===== src/rtl/step_pkg.sv =====
// Shared step-pulse definitions: state encoding, the one-second constant and the rate ceiling.
// Latency: none (types, constants and a constant function only).
// Backpressure: none.
package step_pkg;

   // One second in clock cycles. The step counters use the same value,
   // so the generator and the counters always agree on what a second is.
   localparam int STEP_CLK_HZ = 1000;

   // Run-control states of the pulse generator
   typedef enum logic [1:0] {
      IDLE = 2'd0,
      RUN  = 2'd1,
      DONE = 2'd2
   } step_state_e;

   // Highest rate that still leaves at least PULSE_W low cycles between
   // pulses and lets the last pulse of a second fall before the boundary.
   function automatic int max_rate(input int clk_hz, input int pulse_w);
      return clk_hz / (2 * pulse_w);
   endfunction

endpackage


===== src/rtl/step_rate_accum.sv =====
// Phase accumulator that spaces pulse launches evenly across a second, plus a PULSE_W stretcher.
// Latency: launch is combinational in the launch cycle; pulse rises one cycle later for PULSE_W cycles.
// Backpressure: none; dropping run clears the stretcher so pulse is low on the next cycle.
module step_rate_accum import step_pkg::*; #(
   parameter int CLK_HZ  = STEP_CLK_HZ,
   parameter int PULSE_W = 4,
   parameter int ACC_W   = $clog2(2 * CLK_HZ)
) (
   input  logic             clk,
   input  logic             rst,
   input  logic             init,
   input  logic             run,
   input  logic             sec_end,
   input  logic [ACC_W-1:0] rate,
   output logic             launch,
   output logic             pulse
);

   localparam int               REM_W = $clog2(PULSE_W + 1);
   localparam logic [ACC_W-1:0] HZ    = ACC_W'(CLK_HZ);
   localparam logic [REM_W-1:0] WIDTH = REM_W'(PULSE_W);
   localparam logic [REM_W-1:0] ONE   = REM_W'(1);

   logic [ACC_W-1:0] acc;
   logic [ACC_W-1:0] acc_sum;
   logic [REM_W-1:0] rem;

   // Launch whenever the accumulated phase crosses one second's worth of counts.
   // Seeding acc with CLK_HZ - rate makes the very first cycle of a second launch.
   always_comb begin
      acc_sum = acc + rate;
      launch  = run && (rate != '0) && (acc_sum >= HZ);
   end

   // Phase accumulator; re-seeded at start and at every second boundary so each
   // second carries exactly 'rate' launches with no drift between seconds.
   always_ff @(posedge clk) begin
      if (rst) begin
         acc <= '0;
      end else if (init) begin
         acc <= HZ - rate;
      end else if (run) begin
         if (sec_end) begin
            acc <= HZ - rate;
         end else if (launch) begin
            acc <= acc_sum - HZ;
         end else begin
            acc <= acc_sum;
         end
      end
   end

   // Width stretcher: a launch holds pulse high for the next PULSE_W cycles;
   // any cycle without run (stop, idle, done) truncates an in-flight pulse.
   always_ff @(posedge clk) begin
      if (rst || !run) begin
         rem   <= '0;
         pulse <= 1'b0;
      end else if (launch) begin
         rem   <= WIDTH;
         pulse <= 1'b1;
      end else if (rem > ONE) begin
         rem   <= rem - ONE;
         pulse <= 1'b1;
      end else begin
         rem   <= '0;
         pulse <= 1'b0;
      end
   end

endmodule


===== src/rtl/step_pulse_gen.sv =====
// Step-pulse transmitter: rate steps/second for num_secs seconds, with start/busy/done handshake.
// Latency: busy rises one cycle after start is sampled; first Pulse one cycle after that.
// Backpressure: start is ignored unless IDLE; stop aborts a run with Pulse low on the next cycle.
module step_pulse_gen import step_pkg::*; #(
   parameter int CLK_HZ  = STEP_CLK_HZ,
   parameter int PULSE_W = 4,
   parameter int RATE_W  = 7,
   parameter int SECS_W  = 4,
   parameter int CNT_W   = 12
) (
   input  logic              CLK,
   input  logic              RESET,
   input  logic              start,
   input  logic              stop,
   input  logic [RATE_W-1:0] rate,
   input  logic [SECS_W-1:0] num_secs,
   output logic              Pulse,
   output logic              busy,
   output logic              done,
   output logic              sec_tick,
   output logic [CNT_W-1:0]  pulse_count
);

   localparam int              MAX_RATE = max_rate(CLK_HZ, PULSE_W);
   localparam int              ACC_W    = $clog2(2 * CLK_HZ);
   localparam int              SC_W     = (CLK_HZ > 1) ? $clog2(CLK_HZ) : 1;
   localparam logic [SC_W-1:0] SEC_LAST = SC_W'(CLK_HZ - 1);

   step_state_e       state;
   step_state_e       state_nxt;
   logic [ACC_W-1:0]  rate_clamped;
   logic [ACC_W-1:0]  rate_q;
   logic [ACC_W-1:0]  rate_use;
   logic [SECS_W-1:0] secs_q;
   logic [SECS_W-1:0] sec_num;
   logic [SECS_W-1:0] sec_num_nxt;
   logic [SC_W-1:0]   sec_cyc;
   logic [SC_W-1:0]   sec_cyc_nxt;
   logic              accept;
   logic              running;
   logic              advance;
   logic              sec_end;
   logic              last_sec;
   logic              launch;

   // Clamp the requested rate so pulses never overlap or straddle a second boundary.
   always_comb begin
      if (32'(rate) > 32'(MAX_RATE)) begin
         rate_clamped = ACC_W'(MAX_RATE);
      end else begin
         rate_clamped = ACC_W'(rate);
      end
   end

   // Run-control decode. A stop cycle does not advance the accumulator, so
   // nothing launches in the cycle that ends the run.
   always_comb begin
      accept   = (state == IDLE) && start;
      running  = (state == RUN);
      advance  = running && !stop;
      sec_end  = running && (sec_cyc == SEC_LAST);
      last_sec = (({1'b0, sec_num} + (SECS_W + 1)'(1)) == {1'b0, secs_q});
      rate_use = accept ? rate_clamped : rate_q;
   end

   // Next state and second/cycle counters. A zero-rate run still lasts its
   // seconds; only a zero-length run skips RUN. stop beats a boundary.
   always_comb begin
      state_nxt   = state;
      sec_cyc_nxt = sec_cyc;
      sec_num_nxt = sec_num;
      case (state)
         IDLE: begin
            if (start) begin
               state_nxt   = (num_secs == '0) ? DONE : RUN;
               sec_cyc_nxt = '0;
               sec_num_nxt = '0;
            end
         end
         RUN: begin
            if (sec_end) begin
               sec_cyc_nxt = '0;
               sec_num_nxt = sec_num + SECS_W'(1);
            end else begin
               sec_cyc_nxt = sec_cyc + SC_W'(1);
            end
            if (stop || (sec_end && last_sec)) begin
               state_nxt = DONE;
            end
         end
         DONE: begin
            state_nxt = IDLE;
         end
         default: begin
            state_nxt = IDLE;
         end
      endcase
   end

   // State, counters and the run parameters captured when start is accepted.
   always_ff @(posedge CLK) begin
      if (RESET) begin
         state   <= IDLE;
         sec_cyc <= '0;
         sec_num <= '0;
         secs_q  <= '0;
         rate_q  <= '0;
      end else begin
         state   <= state_nxt;
         sec_cyc <= sec_cyc_nxt;
         sec_num <= sec_num_nxt;
         if (accept) begin
            rate_q <= rate_clamped;
            secs_q <= num_secs;
         end
      end
   end

   // Status outputs registered from next-state values so they line up with the state they describe.
   always_ff @(posedge CLK) begin
      if (RESET) begin
         busy     <= 1'b0;
         done     <= 1'b0;
         sec_tick <= 1'b0;
      end else begin
         busy     <= (state_nxt == RUN);
         done     <= (state_nxt == DONE);
         sec_tick <= (state_nxt == RUN) && (sec_cyc_nxt == SEC_LAST);
      end
   end

   // Launches since the last accepted start, holding at all-ones.
   always_ff @(posedge CLK) begin
      if (RESET) begin
         pulse_count <= '0;
      end else if (accept) begin
         pulse_count <= '0;
      end else if (launch && (pulse_count != '1)) begin
         pulse_count <= pulse_count + CNT_W'(1);
      end
   end

   step_rate_accum #(
      .CLK_HZ  (CLK_HZ),
      .PULSE_W (PULSE_W),
      .ACC_W   (ACC_W)
   ) u_accum (
      .clk     (CLK),
      .rst     (RESET),
      .init    (accept),
      .run     (advance),
      .sec_end (sec_end),
      .rate    (rate_use),
      .launch  (launch),
      .pulse   (Pulse)
   );

endmodule

===== config.mk =====
export PLATFORM = ihp-sg13g2
export DESIGN_NAME = step_pulse_gen
export DESIGN_NICKNAME = d
export VERILOG_FILES = /design/src/rtl/step_pkg.sv /design/src/rtl/step_rate_accum.sv /design/src/rtl/step_pulse_gen.sv
export SDC_FILE = /design/constraint.sdc
export NUM_CORES = 1
export LEC_CHECK = 0
export BUFFER_PORTS_ARGS = -buffer_cell sg13g2_buf_2
export CAP_MARGIN = 15
export CORE_MARGIN = 30
export CORE_UTILIZATION = 56
export DETAILED_ROUTE_END_ITERATION = 8
export GPL_TIMING_DRIVEN = 0
export MAX_ROUTING_LAYER = Metal4
export PLACE_DENSITY = 0.76
export SLEW_MARGIN = 20
export SYNTH_ARGS = -nofsm -noshare
export SYNTH_HDL_FRONTEND = slang
export SYNTH_HIERARCHICAL = 1
export SYNTH_SLANG_ARGS = --single-unit

===== constraint.sdc =====
create_clock -name CLK -period 8.09 [get_ports CLK]
set_input_delay 0.809 -clock CLK [delete_from_list [all_inputs] [get_ports CLK]]
set_output_delay 0.809 -clock CLK [all_outputs]
set_load 0.05 [all_outputs]

==> results.py <==
metrics = {
    "run": {
        "cap_violations": 0,
    },
    "yosys": {
        "synth_top_area_share": 0.376,
        "synth.most_common_cell": "dfrbpq_1",
        "synth-main-ff-cell": "dfrbpq_1",
        "syn-cell-area_mm2": 0.00769,
        "ys_seq_elements": 59,
        "synthTopCellsByCount": "dfrbpq_1 (59), nor2_1 (57), nand2_1 (50), o21ai_1 (48), a21oi_1 (42)",
        "synth_area_leader_cell": "dfrbpq_1",
        "netlist_instances": 550,
        "ys_seq_area_frac": 0.376,
        "synth.distinct_cells": 35,
        "synth_area_leaders": "dfrbpq_1 (38%), o21ai_1 (5.7%), nor2_1 (5.4%)",
        "syn_area_per_cell_um2": 14.0,
        "yosysWarnings": 4,
    },
    "worst_setup_path": {
        "arrival_ns": 4.67,
        "cp_data_required_time_ns": 8.31,
        "timing.rr.start": "state[0]$_SDFF_PP0_",
        "critPathLaunchType": "primary input",
        "r2r-end": "pulse_count[10]$_SDFFE_PP0P_",
        "r2r_cells": 26,
        "end_kind": "flip-flop",
        "r2r_slack_ns": 3.84,
        "path_max_fanout": 8,
        "crit_type": "primary input to flip-flop",
    },
    "global_route": {
        "grt_pass1_wl_um": 25400,
        "grt_max_degree": 17,
        "grt_antenna_before_repair": 0,
        "grt.total_usage": 0.0957,
        "grt_pass1_vias": 4115,
        "grt_overflow_total": 0,
    },
    "floorplan": {
        "well_tap_count": 0,
        "dieArea_mm2": 0.0314,
        "ios": 31,
        "die_w_um": 177,
        "core_area_mm2": 0.0132,
        "start_util": 0.582,
        "die_h_um": 177,
        "rows": 30,
    },
    "worst_hold_path": {
        "hold_path_depth": 1,
        "hold_class": "flip-flop to flip-flop",
        "holdPathEnd": "rate_q[10]$_SDFF_PP0_",
        "hp-start": "rate_q[10]$_SDFF_PP0_",
    },
    "pwr": {
        "cellLeakagePower_nw": 302,
        "finalPower_uw": 778,
        "power.density_mw_per_mm2": 86.6,
        "ir_worst_vdd_v": 0.00146,
    },
    "clocking": {
        "cts-root-buf": "buf_4",
        "htree_levels": 4,
        "cts_made_buffers": 17,
        "ctsHoldBuffers": 0,
        "insertion_delay_ns": 0.33,
        "cts_tree": "done",
        "postCtsSetupBuffers": 0,
        "clock-sinks": 59,
        "cts.repair.resized": 0,
        "cts_buffer_depth": 2,
        "cts.clk_slew.worst_paths_ns": 0.03,
    },
    "timing": {
        "finClkSkew_ns": 0.00432,
        "slew_headroom": 0.820,
        "hold_slack_ns": 0.269,
        "fin_crit_ns": 4.45,
        "fmax_mhz": 225,
        "tns_ns": 0,
        "worst_pin_slew_ns": 0.450,
        "finalSetupViolCount": 0,
        "setup_slack_ns": 3.64,
        "rsz0062_at_grt": "false",
        "final-max-slew-violation-count": 0,
        "drv_fanout": 1,
        "hold_viol": 0,
        "period_share": 0.551,
    },
    "placed_design": {
        "placement.io_buffers": 30,
        "dp.cells": 662,
        "place.detailed.hpwl_um": 12300,
        "postPlaceCellArea_mm2": 0.00856,
        "routabilityCongestion": 0.615,
        "dp_slack_ns": 3.38,
    },
    "detailed_routing": {
        "firstDrtPassIters": 4,
        "routed-wl-metal4_um": 1030,
        "route.vias.total": 4267,
        "wl_metal2_um": 8500,
        "wire_per_inst_um": 23.2,
        "drc": 0,
        "metal3_length_um": 6320,
        "antenna_left": 0,
        "wl_um": 15900,
        "post_drt_via_cell_ratio": 6.24,
        "initialDrtViolationCount": 414,
    },
    "finish": {
        "drive_above_1_share": 0.0965,
        "multi_input_area_mm2": 0.00440,
        "final_nets": 696,
        "synthToLayoutAreaGrowth_pct": 16.7,
        "diodes": 0,
        "fillCellCount": 702,
        "post-route-util": 0.679,
        "regArea_mm2": 0.00289,
        "final_cells": 684,
        "final_area_mm2": 0.00898,
    },
    "outcome": {
        "violations": "fanout limit",
        "outcome": "finished with violations",
    },
}
[per-layer routing]
layer	vias to the layer above	share of wire	GRT usage
Metal3	181	0.40	0.0957
Metal5	-	0	-
Metal2	1902	0.54	0.190
Metal4	0	0.065	0.00142
Metal1	2184	-	-
[cells by family (layout without fill, tap and decap cells)]
kind of cell,after synthesis,after routing,synth area share
other,2,59,0.00189
muxes,9,9,0.0212
and+or+nand+nor,272,272,0.330
buffers and inverters,52,129,0.0505
xor gates and xnor gates,33,33,0.0623
DFF,59,59,0.376
AOI/OAI and AO/OA,123,123,0.159
[layout make-up]
type,count,area share
Tie cell,59,0.0477
Timing Repair Buffer,55,0.0505
Clock buffer,17,0.0436
Multi-Input combinational cell,437,0.490
Buffer,25,0.0269
Inverter,27,0.0164
Sequential cell,59,0.322
Clock inverter,5,0.00303
[registers in the layout (all words and copies together), names as in the netlist]
name and count:
pulse_count 12, rate_q 11, u_accum/acc 11, sec_cyc 10
sec_num 4, secs_q 4, u_accum/rem 3, state 2
sec_tick 1, u_accum/pulse 1
[how the worst max path moves through the flow]
stage / cells after the start / slack [ns] / startpoint / endpoint
after floorplan: 21 / 4.57 / start / pulse_count[10]$_SDFFE_PP0P_
after global placement: 22 / 3.88 / start / pulse_count[10]$_SDFFE_PP0P_
after detailed placement: 26 / 3.38 / start / pulse_count[10]$_SDFFE_PP0P_
after CTS: 26 / 3.69 / start / pulse_count[10]$_SDFFE_PP0P_
after global routing: 26 / 3.32 / start / pulse_count[10]$_SDFFE_PP0P_
final: 26 / 3.64 / start / pulse_count[10]$_SDFFE_PP0P_
[critical path, stage by stage]
cell	delay [ns]
buf_2	0.07
nand2_1	0.08
inv_1	0.14
buf_1	0.11
buf_1	0.17
o21ai_1	0.25
buf_8	0.14
buf_1	0.14
and3_1	0.17
a221oi_1	0.04
buf_4	0.13
o21ai_1	0.15
buf_4	0.14
buf_1	0.15
a22oi_1	0.10
nand3b_1	0.13
nor4_2	0.34
o21ai_1	0.22
buf_4	0.14
buf_1	0.16
inv_1	0.09
nand4_1	0.25
nor2_2	0.18
nand3_1	0.13
mux2_1	0.16
and2_1	0.08
[cell usage in the layout, fill, tap and decap left out, drive strengths merged]
cell type / Yosys / layout
a21o: 10 / 10
a21oi: 42 / 42
a221oi: 8 / 8
a22oi: 15 / 15
and2: 20 / 20
and3: 11 / 11
and4: 8 / 8
buf: 25 / 97
dfrbpq: 59 / 59
inv: 27 / 32
mux2: 9 / 9
nand2: 50 / 50
nand2b: 7 / 7
nand3: 22 / 22
nand3b: 6 / 6
nand4: 16 / 16
nor2: 59 / 59
nor2b: 20 / 20
nor3: 21 / 21
nor4: 12 / 12
o21ai: 48 / 48
or2: 11 / 11
or3: 3 / 3
or4: 6 / 6
tiehi: 2 / 59
xnor2: 19 / 19
xor2: 14 / 14
[power breakdown]
group          internal [mW]  switching [mW]
clock network          0.151          0.0886
registers              0.409         0.00825
logic                 0.0464          0.0744
Power figures use the tool's default switching activity.
